File: src/rtl/ga_pkg.sv
// ga_pkg: crossover mode encodings and the shared LFSR feedback for the GA datapath.
package ga_pkg;
   typedef enum logic [1:0] {
      CROSS_SINGLE  = 2'd0,
      CROSS_TWO     = 2'd1,
      CROSS_UNIFORM = 2'd2,
      CROSS_PASS    = 2'd3
   } cross_mode_e;
   localparam logic [31:0] LFSR_TAPS = 32'h8020_0003;
   function automatic logic [31:0] lfsr_next(input logic [31:0] s);
      return (s >> 1) ^ (s[0] ? LFSR_TAPS : 32'h0);
   endfunction
endpackage

File: src/rtl/ga_lfsr32.sv
// ga_lfsr32: seedable 32-bit right-shift Galois LFSR; a load takes priority over an advance.
module ga_lfsr32 import ga_pkg::*; #(
   parameter logic [31:0] DefaultSeed = 32'h1ACE_B00C
) (
   input  logic        clk,
   input  logic        rst,
   input  logic        adv_i,
   input  logic        load_i,
   input  logic [31:0] seed_i,
   output logic [31:0] state_o
);
   logic [31:0] state_q, state_d;
   always_comb state_d = load_i ? (seed_i == 32'h0 ? DefaultSeed : seed_i) : adv_i ? lfsr_next(state_q) : state_q;
   always_ff @(posedge clk or posedge rst)
      if (rst) state_q <= DefaultSeed;
      else     state_q <= state_d;
   assign state_o = state_q;
endmodule

File: src/rtl/crossover_pipe.sv
// crossover_pipe: 2-stage back-pressured GA crossover (single/two-point/uniform/pass).
// Define CROSSOVER_MASK_OUT_EN to expose the applied mask on cross_mask.
module crossover_pipe import ga_pkg::*; #(
   parameter int unsigned IndividualWidth = 32,
   parameter int unsigned PointIndexWidth = $clog2(IndividualWidth),
   parameter logic [31:0] DefaultSeed     = 32'h1ACE_B00C
) (
   input  logic                       clk,
   input  logic                       rst,
   input  logic                       in_valid,
   output logic                       in_ready,
   input  logic [1:0]                 mode,
   input  logic [IndividualWidth-1:0] dad,
   input  logic [IndividualWidth-1:0] mom,
   input  logic                       seed_load,
   input  logic [31:0]                seed,
`ifdef CROSSOVER_MASK_OUT_EN
   output logic [IndividualWidth-1:0] cross_mask,
`endif
   output logic                       out_valid,
   input  logic                       out_ready,
   output logic [IndividualWidth-1:0] son,
   output logic [IndividualWidth-1:0] daughter
);
   localparam int unsigned IW = IndividualWidth;
   localparam int unsigned PW = PointIndexWidth;
   logic              accept, s2_free, s2_load;
   logic [31:0]       lfsr;
   logic [PW-1:0]     p1, p2, lo, hi;
   logic [IW-1:0]     ones, mask;
   cross_mode_e       mode_e;
   logic              s1_valid_q, s1_valid_d, s2_valid_q, s2_valid_d;
   logic [IW-1:0]     s1_dad_q, s1_dad_d, s1_mom_q, s1_mom_d, s1_mask_q, s1_mask_d;
   logic [IW-1:0]     son_q, son_d, daughter_q, daughter_d;
   assign s2_free  = !s2_valid_q || out_ready;
   assign in_ready = !s1_valid_q || s2_free;
   assign accept   = in_valid && in_ready;
   assign s2_load  = s2_free && s1_valid_q;
   ga_lfsr32 #(.DefaultSeed(DefaultSeed)) u_lfsr (
      .clk     (clk),
      .rst     (rst),
      .adv_i   (accept),
      .load_i  (seed_load),
      .seed_i  (seed),
      .state_o (lfsr)
   );
   // Point masks are built from shifted all-ones so equal points collapse to zero.
   always_comb begin
      p1     = lfsr[PW-1:0];
      p2     = lfsr[2*PW-1:PW];
      lo     = p1 < p2 ? p1 : p2;
      hi     = p1 < p2 ? p2 : p1;
      ones   = '1;
      mode_e = cross_mode_e'(mode);
      mask   = mode_e == CROSS_SINGLE  ? ~(ones << p1) :
               mode_e == CROSS_TWO     ? (ones << lo) & ~(ones << hi) :
               mode_e == CROSS_UNIFORM ? lfsr[IW-1:0] : ones;
   end
   always_comb begin
      s1_valid_d = accept ? 1'b1 : s2_free ? 1'b0 : s1_valid_q;
      s1_dad_d   = accept ? dad  : s1_dad_q;
      s1_mom_d   = accept ? mom  : s1_mom_q;
      s1_mask_d  = accept ? mask : s1_mask_q;
      s2_valid_d = s2_free ? s1_valid_q : s2_valid_q;
      son_d      = s2_load ? (s1_dad_q & s1_mask_q) | (s1_mom_q & ~s1_mask_q) : son_q;
      daughter_d = s2_load ? (s1_mom_q & s1_mask_q) | (s1_dad_q & ~s1_mask_q) : daughter_q;
   end
   always_ff @(posedge clk or posedge rst)
      if (rst) begin
         s1_valid_q <= 1'b0;
         s1_dad_q   <= '0;
         s1_mom_q   <= '0;
         s1_mask_q  <= '0;
         s2_valid_q <= 1'b0;
         son_q      <= '0;
         daughter_q <= '0;
      end else begin
         s1_valid_q <= s1_valid_d;
         s1_dad_q   <= s1_dad_d;
         s1_mom_q   <= s1_mom_d;
         s1_mask_q  <= s1_mask_d;
         s2_valid_q <= s2_valid_d;
         son_q      <= son_d;
         daughter_q <= daughter_d;
      end
`ifdef CROSSOVER_MASK_OUT_EN
   logic [IW-1:0] mask_q;
   always_ff @(posedge clk or posedge rst)
      if (rst)          mask_q <= '0;
      else if (s2_load) mask_q <= s1_mask_q;
   assign cross_mask = mask_q;
`endif
   assign out_valid = s2_valid_q;
   assign son       = son_q;
   assign daughter  = daughter_q;
endmodule

File: config.mk
export PLATFORM = asap7
export DESIGN_NAME = crossover_pipe
export DESIGN_NICKNAME = d
export VERILOG_FILES = /design/src/rtl/ga_pkg.sv /design/src/rtl/ga_lfsr32.sv /design/src/rtl/crossover_pipe.sv
export SDC_FILE = /design/constraint.sdc
export NUM_CORES = 1
export LEC_CHECK = 0
export ABC_AREA = 1
export ABC_CLOCK_PERIOD_IN_PS = 1050
export BUFFER_PORTS_ARGS = -buffer_cell BUFx2_ASAP7_75t_R
export CORE_MARGIN = 0.75
export CORE_UTILIZATION = 40
export CORNER = BC
export DETAILED_ROUTE_END_ITERATION = 10
export GPL_TIMING_DRIVEN = 0
export PLACE_DENSITY = 0.6
export SLEW_MARGIN = 5
export SYNTH_ARGS = -nofsm -noshare
export SYNTH_HDL_FRONTEND = slang
export SYNTH_SLANG_ARGS = --single-unit
File: constraint.sdc
# times in ps, capacitances in fF
create_clock -name clk -period 1050 [get_ports clk]
set_input_delay 105 -clock clk [delete_from_list [all_inputs] [get_ports clk]]
set_output_delay 105 -clock clk [all_outputs]
set_load 1 [all_outputs]
# After elaboration in Yosys (flattened, before gate mapping)
# Cells that the tools add are included.
# W data, S select, Z words.
[op_classes]
magnitude_cmp = 1
n_eq_ne = 2
shift = 3
mux = 11
n_bitwise = 11
reduce_logical = 10
[ops]
columns = ["operator", "count"]
rows = [
  ["$mux W32", 7],
  ["$and A32 B32 Y32", 5],
  ["$not A32 Y32", 3],
  ["$shl A32 B5 Y32 const A", 3],
  ["$or A32 B32 Y32", 2],
  ["$logic_not A32 Y1", 1],
  ["$xor A31 B32 Y32", 1],
  ["$mux W5", 2],
  ["$lt A5 B5 Y1", 1],
  ["$reduce_bool A2 Y1", 2],
  ["$eq A2 B1 Y1 const B", 1],
  ["$eq A2 B2 Y1 const B", 1],
  ["$logic_and A1 B1 Y1", 2],
  ["$logic_not A1 Y1", 2],
  ["$logic_not A2 Y1", 1],
  ["$logic_or A1 B1 Y1", 2],
  ["$mux W1", 2],
]
[totals]
regBits = 194

# Longest topological paths before layout
# Gate-level depths: netlist of the first run.
[logic_depth]
word_depth = 7
mapped_depth = 14

# Modules after synthesis
# From an unflattened synthesis of the first run, not the netlist that was laid out.
[hier_totals]
hier_cells = 1221
area_unflattened_um2 = 169.245
[modules_own_cells]
columns = ["module", "instances", "cells_each", "area_each_um2", "seq_area_each_um2"]
rows = [
  ["crossover_pipe", 1, 999, 139.239, 61.411],
  ["ga_lfsr32", 1, 222, 30.006, 12.131],
]

# Least setup slack after synthesis of the first run
# OpenSTA, ideal clock, no wires.
[synth_path]
kind = "input port to flip-flop"
startpoint = "input port mode[0]"
endpoint = "register s1_mask_q[4]"
t_arrival_ps = 261.8
required_ps = 1034.6
slack_ps = 772.9
stages = 10
n_path_buf = 1
path_cell_list = "BUFx2 > INVx1 > NOR2x1 > INVx1 > NOR2x1 > INVx1 > NOR2x1 > OA21x2 > OAI21x1 > AOI22x1"
[synth_via]
elab_chain_cells = 4
word_cells_on_any_way = 6
[synth_rtl]
columns = ["item", "line_no", "source"]
rows = [
  ["from (decl)", "crossover_pipe.sv:12", "input logic [1:0] mode,"],
  ["$eq A2 B2 Y1", "crossover_pipe.sv:57", "mode_e == CROSS_UNIFORM ? lfsr[IW-1:0] : ones;"],
  ["$mux W32", "crossover_pipe.sv:57", ""],
  ["$mux W32", "crossover_pipe.sv:56", "mode_e == CROSS_TWO ? (ones << lo) & ~(ones << hi) :"],
  ["$mux W32 *", "crossover_pipe.sv:55", "mask = mode_e == CROSS_SINGLE ? ~(ones << p1) :"],
  ["to (signal assigned)", "crossover_pipe.sv:81", "s1_mask_q <= s1_mask_d;"],
  ["to (decl)", "crossover_pipe.sv:33", "logic [IW-1:0] s1_dad_q, s1_dad_d, s1_mom_q, s1_mom_d, s1_mask_q, s1_mask_d;"],
]
# Every way passes the cells marked *; elsewhere a longest branch is shown, timed or not.
# A chain may end at the register's enable or synchronous reset.

# Final worst setup path of the first run
[layout_path]
startpoint = "register u_lfsr.state_q[8] (netlist: u_lfsr.state_o[8])"
endpoint = "register s1_mask_q[14]"
[layout_via]
elab_chain_cells = 7
word_cells_on_any_way = 9
[layout_rtl]
columns = ["item", "line_no", "source"]
rows = [
  ["from (decl)", "ga_lfsr32.sv:12", "logic [31:0] state_q, state_d;"],
  ["from (signal assigned)", "ga_lfsr32.sv:15", "if (rst) state_q <= DefaultSeed;"],
  ["from (signal assigned)", "ga_lfsr32.sv:16", "else state_q <= state_d;"],
  ["$lt A5 B5 Y1", "crossover_pipe.sv:51, crossover_pipe.sv:52", ""],
  ["$mux W5", "crossover_pipe.sv:52", "hi = p1 < p2 ? p2 : p1;"],
  ["$shl A32 B5 Y32", "crossover_pipe.sv:56", ""],
  ["$not A32 Y32", "crossover_pipe.sv:56", ""],
  ["$and A32 B32 Y32 *", "crossover_pipe.sv:56", ""],
  ["$mux W32 *", "crossover_pipe.sv:56", ""],
  ["$mux W32 *", "crossover_pipe.sv:55", ""],
]
# Marks and branches as above.

==> summary.txt, run 1 <==
Worst path depth: 13
Yosys warnings: 1
Worst R2R Setup Slack: 764 ps
Post-synthesis xor/xnor area fraction: 0.0990%
Global-route wire length before repair: 5950 um
R2r worst-path depth: 13
Bufs and invs on worst path: 2
Setup TNS: 0 ps
Largest family of logic cells by synthesized area: compound AO/OA/AOI/OAI gates
Sw frac: 36.2%
Logic gate share of total power: 35.9%
Slew headroom: 54.4%
Layout fillers: 2,198
# hold bufs at CTS: 0
Clock Skews: 10.9 ps
CTS tree: done
Fin. Hold Viols: 0
Crit-path most repeated cell: NAND2x1
Final worst-path cycle share: 27.2%
Nets: 1,649
Dpl cells: 1,675
WHS Path Cells: 2
Max-cap violations: 0
Max Transition Viols Final: 0
Sequential fraction of design power: 37.9%
Share of layout cells above drive strength 1: 24.5%
Root Buffer: BUFx4
Latest clock arrival within the worst-skew pair: 71 ps
Port bufs: 166
Number of post-CTS setup repair buffers: 0
Worst Path Arrival: 334 ps
Gpl congestion: 0.599
Vias in the first global route: 10,900
Initial Utilization: 40.4%
Synth Instances: 1,165
Flops & latches, synth: 194
Routed Antenna Nets: 0
H-tree depth: 4
Pleak: 84.6 nW
VDD IR max: 1.42 mV
PD cells: 4670 nW/um2
Post-synth top area cell: DFFASRHQNx1
Die area: 468 um2
CP top delay family: simple AND/OR/NAND/NOR gates
Chip height: 21.6 um
Seq/Total Area, Yosys: 45.4%
Rows: 74
Reg area: 73.5 um2
CORE AREA: 401 um2
Worst setup SP type: flop
Number of remaining DRC errors: 0
Distinct cells, synth: 34
Avg Cell Area, Syn: 0.139 um2
Least-Margin Pin Slew: 146 ps
Int Pwr: 0.000575 W
Psw: 0.000327 W
Unrepaired setup endpoints after global routing: false
Multi-input logic area: 75.8 um2
Outcome: finished, final reports clean
Minimum clock period: 286 ps
Die extent in x: 21.6 um
Total gr overflow: 0
Reg clk slew, reported paths: 14 ps
Routed vias/inst: 6.92
# IOs: 169
CP peak stage delay: 60 ps
# diodes: 0
Final setup violation count: 0
RR Startpoint: u_lfsr.state_o[8]
Layout area overhead: 19.3%
Iter 0 DRT Violations: 234
Fmax: 3500 MHz
Simple-gate portion of the synthesized area: 19.1%
CP Cell Sequence: INVx3, NAND2x1, NAND2x1, INVx1, OAI21x1, NOR2x2, NAND2x1, NAND2x2, NAND2x1, OAI21x1, OAI21x1, NAND2x1, AOI21x1
CTS Buf Count: 17
CP Max Fanout: 8
First drt pass iteration count: 4
CP Capture Type: flop
Synth Cell Area: 162 um2
Slowest CP cell: DFFASRHQNx1
Reg-to-reg endpoint: s1_mask_q[14]
Hpwl dp: 3130 um
Worst Path Required: 1098 ps
Critical Path Source: u_lfsr.state_o[8]
Complex-gate fraction of the synthesized area: 27.6%
Post-CTS Resized: 0
GRT Resource Usage Total: 10.5%
Post-Layout Cell Count: 1,706
Clock Sinks: 194
Final hold slack: 46.2 ps
Final wirelength: 3970 um
CTS max path bufs: 2
Top cell type's share of synthesized area: 45.4%
Adder-cell share of the synthesized area: 0%
WL/cell: 2.33 um
Area contributors post-synth: DFFASRHQNx1, AO21x1, NOR2x1, AOI211x1, INVx1
Largest net degree at the start of global routing: 56
Worst Setup EP: s1_mask_q[14]
Clock share of power: 26.2%
Setup CP Type: reg2reg
Worst hold path type: in2reg
Via count: 11,800
layer usage:
layer,wire [um],global-route usage [%],vias to the layer above
M1,-,-,4397
M2,1560,24.9,6597
M3,1970,21.4,675
M4,327,2.45,131
M5,109,2.49,0
M6,0,0,0
M7,0,0,-
synthesized netlist by cell type:
| master | n |
|---|---|
| AOI22x1 | 13 |
| NAND2x1 | 84 |
| INVx3 | 1 |
| AO22x1 | 19 |
| OAI22x1 | 1 |
| AND2x4 | 1 |
| NAND2x2 | 8 |
| OA211x2 | 4 |
| AO21x1 | 191 |
| NOR2x1 | 129 |
| XOR2x2 | 1 |
| AND2x2 | 74 |
| INVx1 | 176 |
| AND3x1 | 12 |
| BUFx2 | 54 |
| TIEHIx1 | 1 |
| NOR2x2 | 5 |
| AOI21x1 | 29 |
| OR4x1 | 6 |
| NOR3x1 | 1 |
| INVx2 | 4 |
| OA21x2 | 21 |
| DFFASRHQNx1 | 194 |
| BUFx4f | 2 |
| OAI21x1 | 41 |
| AO221x1 | 13 |
| AOI211x1 | 61 |
| OA22x2 | 1 |
| INVx4 | 1 |
| OR2x2 | 1 |
| OR5x1 | 4 |
| NAND3x1 | 8 |
| OR3x1 | 1 |
| BUFx6f | 3 |
power by group through the flow:
stage                     Clock, W  Combinational, W  Sequential, W
after detailed placement         0          0.000324       0.000347
final                     0.000237          0.000324       0.000342
after global placement           0          0.000321       0.000352
after CTS                 0.000240          0.000325       0.000342
after floorplan                  0          0.000251       0.000346
after global routing      0.000248          0.000340       0.000345
worst register-to-register path, delay by kind of cell (launching register included):
kind / cells / stage delay (ps)
buffers and inverters: 2 / 29
DFF: 1 / 60
and+or+nand+nor: 7 / 128
AOI/OAI and AO/OA: 4 / 55
area by class of cell:
type | instances | share of cell area, %
Multi-Input combinational cell | 729 | 39.2
Timing Repair Buffer | 169 | 6.76
Buffer | 59 | 2.38
Tie cell | 194 | 4.39
Clock inverter | 5 | 0.234
Clock buffer | 26 | 2.57
Tap cell | 148 | 2.23
Inverter | 182 | 4.20
Sequential cell | 194 | 38.0
cell usage in the layout, fill, tap and decap left out, types with 5 or more instances in the layout:
master / n
AOI21x1: 29
AO221x1: 13
DFFASRHQNx1: 194
AO22x1: 19
OAI21x1: 41
TIEHIx1: 194
NAND2x2: 8
NOR2x1: 129
AO21x1: 191
AND2x2: 74
AOI211x1: 61
AND3x1: 12
AOI22x1: 13
NAND2x1: 84
OA21x2: 21
BUFx2: 222
NOR2x2: 5
OR4x1: 6
BUFx10: 16
NAND3x1: 8
INVx1: 175
kinds of logic after synthesis:
logic type	Yosys count
AO/OA/AOI/OAI	394
XOR/XNOR	1
buffers and inverters	241
flip-flops	194
other	1
AND/OR/NAND/NOR	334
per-stage QoR:
step                utilization (%)  power, W  setup slack (ps)  instance area (um2)
finish                         48.2  0.000902               764                  193
global route                   48.2  0.000933               753                  193
CTS                            48.2  0.000907               763                  193
detailed placement             46.8  0.000671               735                  188
global placement               46.6  0.000673               252                  187
floorplan                         -  0.000597               429                  171
registers in the layout, indices dropped and copies added (netlist names):
signal          count
son                32
s1_dad_q           32
daughter           32
out_valid           1
s1_valid_q          1
u_lfsr.state_o     32
s1_mom_q           32
s1_mask_q          32
how the worst min path moves through the flow:
stage	from	endpoint	slack (ps)
2_1_floorplan	s1_mask_q[25]	s1_mask_q[25]	41
3_3_place_gp	s1_mask_q[30]	s1_mask_q[30]	46
3_5_place_dp	s1_mask_q[0]	s1_mask_q[0]	47
4_1_cts	mom[23]	s1_mom_q[23]	43
5_1_grt	mom[24]	s1_mom_q[24]	40
6_report	seed[16]	u_lfsr.state_o[16]	46
Power figures use the tool's default switching activity.
==> inputs of run 2 (changes only) <==
--- a/config.mk
+++ b/config.mk
@@ -6,7 +6,7 @@
 export NUM_CORES = 1
 export LEC_CHECK = 0
 export ABC_AREA = 1
-export ABC_CLOCK_PERIOD_IN_PS = 1050
+export ABC_CLOCK_PERIOD_IN_PS = 278
 export BUFFER_PORTS_ARGS = -buffer_cell BUFx2_ASAP7_75t_R
 export CORE_MARGIN = 0.75
 export CORE_UTILIZATION = 40
==> constraint.sdc (replaced) <==
# times in ps, capacitances in fF
create_clock -name clk -period 278 [get_ports clk]
set_input_delay 27.8 -clock clk [delete_from_list [all_inputs] [get_ports clk]]
set_output_delay 27.8 -clock clk [all_outputs]
set_load 1 [all_outputs]
==> summary.txt, run 2 (same netlist as run 1, synthesis figures left out) <==
Largest net degree at the start of global routing: 66 (was 56)
VDD IR max: 5.52 mV (was 1.42 mV)
CTS tree: done (unchanged)
Hold Path Sink: out_valid (was u_lfsr.state_o[16])
Fin. Hold Viols: 0 (unchanged)
Tot Pwr: 0.00356 W (was 0.000902 W)
Outcome: finished, final reports clean (unchanged)
Reg clk slew, reported paths: 16 ps (was 14 ps)
Gpl congestion: 0.598 (was 0.599)
Layout area overhead: 33.0% (was 19.3%)
Setup CP Type: reg2reg (unchanged)
Fmax: 3640 MHz (was 3500 MHz)
Max Transition Viols Final: 0 (unchanged)
Chip height: 21.6 um (unchanged)
Worst slack, placed: -5.63 ps (was 735 ps)
Nets: 1,941 (was 1,649)
Reg-to-reg endpoint: s1_mask_q[20] (was s1_mask_q[14])
Most frequent cells in the layout: BUFx2, DFFASRHQNx1, TIEHIx1 (unchanged)
Worst R2R Setup Slack: 3 ps (was 764 ps)
Initial Utilization: 40.4% (unchanged)
Via count: 13,100 (was 11,800)
Rows: 74 (unchanged)
Routed vias/inst: 6.58 (was 6.92)
Latest clock arrival within the worst-skew pair: 70 ps (was 71 ps)
Hpwl dp: 3120 um (was 3130 um)
CTS Buf Count: 17 (unchanged)
Root Buffer: BUFx4 (unchanged)
Final worst-path cycle share: 98.8% (was 27.2%)
Total gr overflow: 0 (unchanged)
Worst Path Arrival: 323 ps (was 334 ps)
Critical Path Source: u_lfsr.state_o[4] (was u_lfsr.state_o[8])
R2r worst-path depth: 12 (was 13)
Slowest CP cell: DFFASRHQNx1 (unchanged)
Start point of the worst hold path: out_ready (was seed[16])
Final setup violation count: 0 (unchanged)
CORE AREA: 401 um2 (unchanged)
Die area: 468 um2 (unchanged)
Least-Margin Pin Slew: 149 ps (was 146 ps)
H-tree depth: 4 (unchanged)
CP Max Fanout: 10 (was 8)
Worst hold path type: in2reg (unchanged)
Pleak: 98.3 nW (was 84.6 nW)
Setup TNS: 0 ps (unchanged)
GRT Resource Usage Total: 11.1% (was 10.5%)
CP Capture Type: flop (unchanged)
WL/cell: 2.10 um (was 2.33 um)
Minimum clock period: 275 ps (was 286 ps)
Clock Sinks: 194 (unchanged)
Final wirelength: 4200 um (was 3970 um)
Iter 0 DRT Violations: 218 (was 234)
CTS max path bufs: 2 (unchanged)
Port bufs: 166 (unchanged)
CP Cell Sequence: BUFx6f, INVx4, AOI22x1, NAND3x1, NAND2x2, NAND2x1, NAND2x2, AOI21x1, OAI21x1, OAI21x1, NAND2x1, AOI21x1 (was INVx3, NAND2x1, NAND2x1, INVx1, OAI21x1, NOR2x2, NAND2x1, NAND2x2, NAND2x1, OAI21x1, OAI21x1, NAND2x1, AOI21x1)
# IOs: 169 (unchanged)
RR Startpoint: u_lfsr.state_o[4] (was u_lfsr.state_o[8])
Unrepaired setup endpoints after global routing: true (was false)
CP peak stage delay: 43 ps (was 60 ps)
Bufs and invs on worst path: 2 (unchanged)
Vias in the first global route: 12,100 (was 10,900)
WHS Path Cells: 5 (was 2)
Commonest non-fill, non-tap cell in the layout: BUFx2 (unchanged)
Number of remaining DRC errors: 0 (unchanged)
Multi-input logic area: 76.4 um2 (was 75.8 um2)
Share of layout cells above drive strength 1: 37.1% (was 24.5%)
Layout fillers: 2,191 (was 2,198)
First drt pass iteration count: 4 (unchanged)
# diodes: 0 (unchanged)
Final hold slack: 2.47 ps (was 46.2 ps)
Reg area: 73.5 um2 (unchanged)
CP top delay family: simple AND/OR/NAND/NOR gates (unchanged)
Worst Path Required: 326 ps (was 1098 ps)
Clock Skews: 9.46 ps (was 10.9 ps)
PD cells: 16,500 nW/um2 (was 4670 nW/um2)
Final setup margin: 3.20 ps (was 764 ps)
Worst setup SP type: flop (unchanged)
Die extent in x: 21.6 um (unchanged)
Global-route wire length before repair: 6430 um (was 5950 um)
Max-cap violations: 0 (unchanged)
Routed Antenna Nets: 0 (unchanged)
Slew headroom: 53.5% (was 54.4%)
==> run 2: layout make-up <==
cell class                      count  area share [%]
Clock buffer                       26            2.28
Timing Repair Buffer              461            16.0
Tie cell                          194            3.94
Tap cell                          148            2.00
Inverter                          182            3.80
Multi-Input combinational cell    729            35.4
Buffer                             59            2.15
Clock inverter                      5           0.210
Sequential cell                   194            34.1
==> run 2: what timing repair did <==
item / in CTS / in global routing
setup buffers: 2 / 14
pin swaps: 0 / 12
cloned: 0 / 1
hold buffers: 274 / 1
endpoints found under the hold margin: 130 / 2
setup endpoints to repair: 18 / 26
resized for setup: 1 / 13
==> run 2: tightest hold or removal path, stage by stage <==
cell    delay [ps]
BUFx2           10
BUFx2           13
BUFx2           13
INVx1            5
AO21x1          14
==> run 2: how the worst max path moves through the flow <==
stage                                    end  slack (ps)  depth (start not counted)
after CTS                      s1_mask_q[20]         0.9                         11
after global routing           s1_mask_q[20]          -3                         13
final                          s1_mask_q[20]           3                         12
after floorplan                s1_mask_q[14]          22                         13
after global placement    u_lfsr.state_o[28]         -21                          2
after detailed placement       s1_mask_q[14]          -6                         13
==> run 2: through the flow <==
stage / std cells / area [um2] / util [%]
after floorplan: 1358 / 171 / -
after global placement: 1672 / 187 / 46.6
after detailed placement: 1675 / 188 / 46.8
after CTS: 1982 / 214 / 53.2
after global routing: 1998 / 215 / 53.7
final: 1998 / 215 / 53.7
==> run 2: per-layer routing <==
| layer | part of all wire (%) | wire (um) | track usage [%] |
|---|---|---|---|
| M7 | 0 | 0 | 0 |
| M6 | 0 | 0 | 0 |
| M5 | 2.2 | 91 | 2.15 |
| M4 | 8.4 | 351 | 2.39 |
| M3 | 50 | 2120 | 23.2 |
| M2 | 39 | 1640 | 26.4 |
==> run 2: power by group <==
group	leakage (nW)	internal (W)	switching, W	total (W)
combinational	70.9	0.000625	0.000762	0.00139
clock	4.93	0.000498	0.000386	0.000884
sequential	22.5	0.00115	0.000135	0.00129
==> inputs of run 3 (changes only) <==
--- a/config.mk
+++ b/config.mk
@@ -7,12 +7,12 @@
 export LEC_CHECK = 0
 export ABC_AREA = 1
 export ABC_CLOCK_PERIOD_IN_PS = 278
-export BUFFER_PORTS_ARGS = -buffer_cell BUFx2_ASAP7_75t_R
-export CORE_MARGIN = 0.75
+export BUFFER_PORTS_ARGS = -buffer_cell BUFx3_ASAP7_75t_R
+export CORE_MARGIN = 1
 export CORE_UTILIZATION = 40
 export CORNER = BC
 export DETAILED_ROUTE_END_ITERATION = 10
-export GPL_TIMING_DRIVEN = 0
+export GPL_TIMING_DRIVEN = 1
 export PLACE_DENSITY = 0.6
 export SLEW_MARGIN = 5
 export SYNTH_ARGS = -nofsm -noshare
==> summary.txt, run 3 (same netlist as run 1, synthesis figures left out) <==
Area after DPL: 188 um2 (about the same)
Gpl congestion: 0.585 (was 0.598)
Worst Path Arrival: 322 ps (was 323 ps)
CP Capture Type: flop (unchanged)
Pleak: 101 nW (was 98.3 nW)
Port bufs: 168 (was 166)
# IOs: 169 (unchanged)
Setup CP Type: reg2reg (unchanged)
Slew headroom: 47.5% (was 53.5%)
Worst hold path type: in2reg (unchanged)
First drt pass iteration count: 4 (unchanged)
Most frequent cells in the layout: BUFx2, BUFx3, DFFASRHQNx1, TIEHIx1, AO21x1 (was BUFx2, DFFASRHQNx1, TIEHIx1)
Outcome: finished, final reports clean (unchanged)
Final hold slack: 5.05 ps (was 2.47 ps)
GRT Resource Usage Total: 9.60% (was 11.1%)
Total gr overflow: 0 (unchanged)
CTS tree: done (unchanged)
Die extent in x: 22.1 um (was 21.6 um)
Nets: 1,925 (was 1,941)
CTS max path bufs: 2 (unchanged)
WL/cell: 1.93 um (was 2.10 um)
Post-route cell area: 217 um2 (was 215 um2)
Minimum clock period: 273 ps (was 275 ps)
Via count: 12,700 (was 13,100)
Worst slack, placed: 9.06 ps (was -5.63 ps)
Vias in the first global route: 11,800 (was 12,100)
Max-cap violations: 0 (unchanged)
Final wirelength: 3830 um (was 4200 um)
Multi-input logic area: 76.6 um2 (was 76.4 um2)
Root Buffer: BUFx4 (unchanged)
Clock Sinks: 194 (unchanged)
CORE AREA: 401 um2 (unchanged)
Fin. Hold Viols: 0 (unchanged)
Worst Path Required: 328 ps (was 326 ps)
Share of layout cells above drive strength 1: 36.5% (was 37.1%)
Chip height: 22.1 um (was 21.6 um)
Least-Margin Pin Slew: 168 ps (was 149 ps)
Critical Path Source: u_lfsr.state_o[7] (was u_lfsr.state_o[4])
Iter 0 DRT Violations: 249 (was 218)
Clock Skews: 4.83 ps (was 9.46 ps)
VDD IR max: 5.64 mV (was 5.52 mV)
Routed vias/inst: 6.40 (was 6.58)
Initial Utilization: 40.4% (unchanged)
PD cells: 16,800 nW/um2 (was 16,500 nW/um2)
Worst setup SP type: flop (unchanged)
Largest net degree at the start of global routing: 73 (was 66)
Reg clk slew, reported paths: 16 ps (about the same)
Finished Core Util: 54.0% (was 53.7%)
Final setup violation count: 0 (unchanged)
Fmax: 3670 MHz (was 3640 MHz)
Number of remaining DRC errors: 0 (unchanged)
RR Startpoint: u_lfsr.state_o[7] (was u_lfsr.state_o[4])
Reg area: 73.5 um2 (unchanged)
CTS Buf Count: 17 (unchanged)
Start point of the worst hold path: out_ready (unchanged)
Final setup margin: 5.21 ps (was 3.20 ps)
Max Transition Viols Final: 0 (unchanged)
Latest clock arrival within the worst-skew pair: 66 ps (was 70 ps)
Rows: 74 (unchanged)
CP Max Fanout: 8 (was 10)
Layout fillers: 2,184 (was 2,191)
H-tree depth: 4 (unchanged)
Final worst-path cycle share: 98.1% (was 98.8%)
Die area: 490 um2 (was 468 um2)
Layout area overhead: 33.8% (was 33.0%)
Hpwl dp: 2770 um (was 3120 um)
Routed Antenna Nets: 0 (unchanged)
Global-route wire length before repair: 6000 um (was 6430 um)
Tot Pwr: 0.00365 W (was 0.00356 W)
# diodes: 0 (unchanged)
Commonest non-fill, non-tap cell in the layout: BUFx2 (unchanged)
-- run 3: cell count changes in the layout (fill, tap and decap cells not counted), sizes merged --
cell   previous run  this run
INV             187       186
NAND2            92        94
BUF             546       530
-- run 3: layout make-up --
cell class	instances	share of cell area, %
clock inverter	4	0.175
tap	148	1.99
tie	194	3.91
clock buffer	28	2.45
inverter	182	3.76
sequential	194	33.9
timing repair buffer	502	18.5
multi-input combinational	731	35.3
-- run 3: worst max-delay path: stages (launching register included) --
cell         delay (ps)
DFFASRHQNx1          47
INVx2                18
NAND2x1               9
NAND2x1              14
INVx1                 9
OAI21x1              19
NOR2x2               20
BUFx6f               19
NAND2x2              11
NAND2x2              18
NOR2x2               20
AOI21x1              13
OAI21x1              15
NAND2x1               9
AOI21x1               9
-- run 3: timing repair --
item,in CTS,in global routing
resized for setup,0,11
setup endpoints to repair,0,20
hold endpoints to repair,132,0
hold buffers,285,0
setup buffers,0,17
-- run 3: worst paths after layout --
| check | to | slack (ps) | cells past startpoint |
|---|---|---|---|
| max reg2reg | s1_mask_q[18] | 5 | 14 |
| max | s1_mask_q[18] | 5 | 14 |
| min reg2reg | s1_mask_q[0] | 47 | 1 |
| max in group asynchronous | s1_mom_q[18] | 189 | 5 |
| min in group asynchronous | daughter[14] | 8 | 4 |
| min | out_valid | 5 | 5 |
-- run 3: per-stage QoR --
step / cells / setup TNS, ps
2_1_floorplan: 1358 / 0
3_3_place_gp: 1647 / 0
3_5_place_dp: 1647 / 0
4_1_cts: 1964 / 0
5_1_grt: 1983 / -6.73
6_report: 1983 / 0
-- run 3: where the power goes --
group | switching, W | internal (W)
Clock | 0.000389 | 0.000535
Combinational | 0.000754 | 0.000680
Sequential | 0.000136 | 0.00115
-- run 3: per-layer routing --
layer / vias to the layer above / track usage (%) / routed length, um
M1: 4951 / - / -
M5: 0 / 2.67 / 125
M2: 7030 / 22.8 / 1520
M6: 0 / 0 / 0
M3: 591 / 19.3 / 1890
M4: 119 / 2.27 / 288
M7: - / 0 / 0
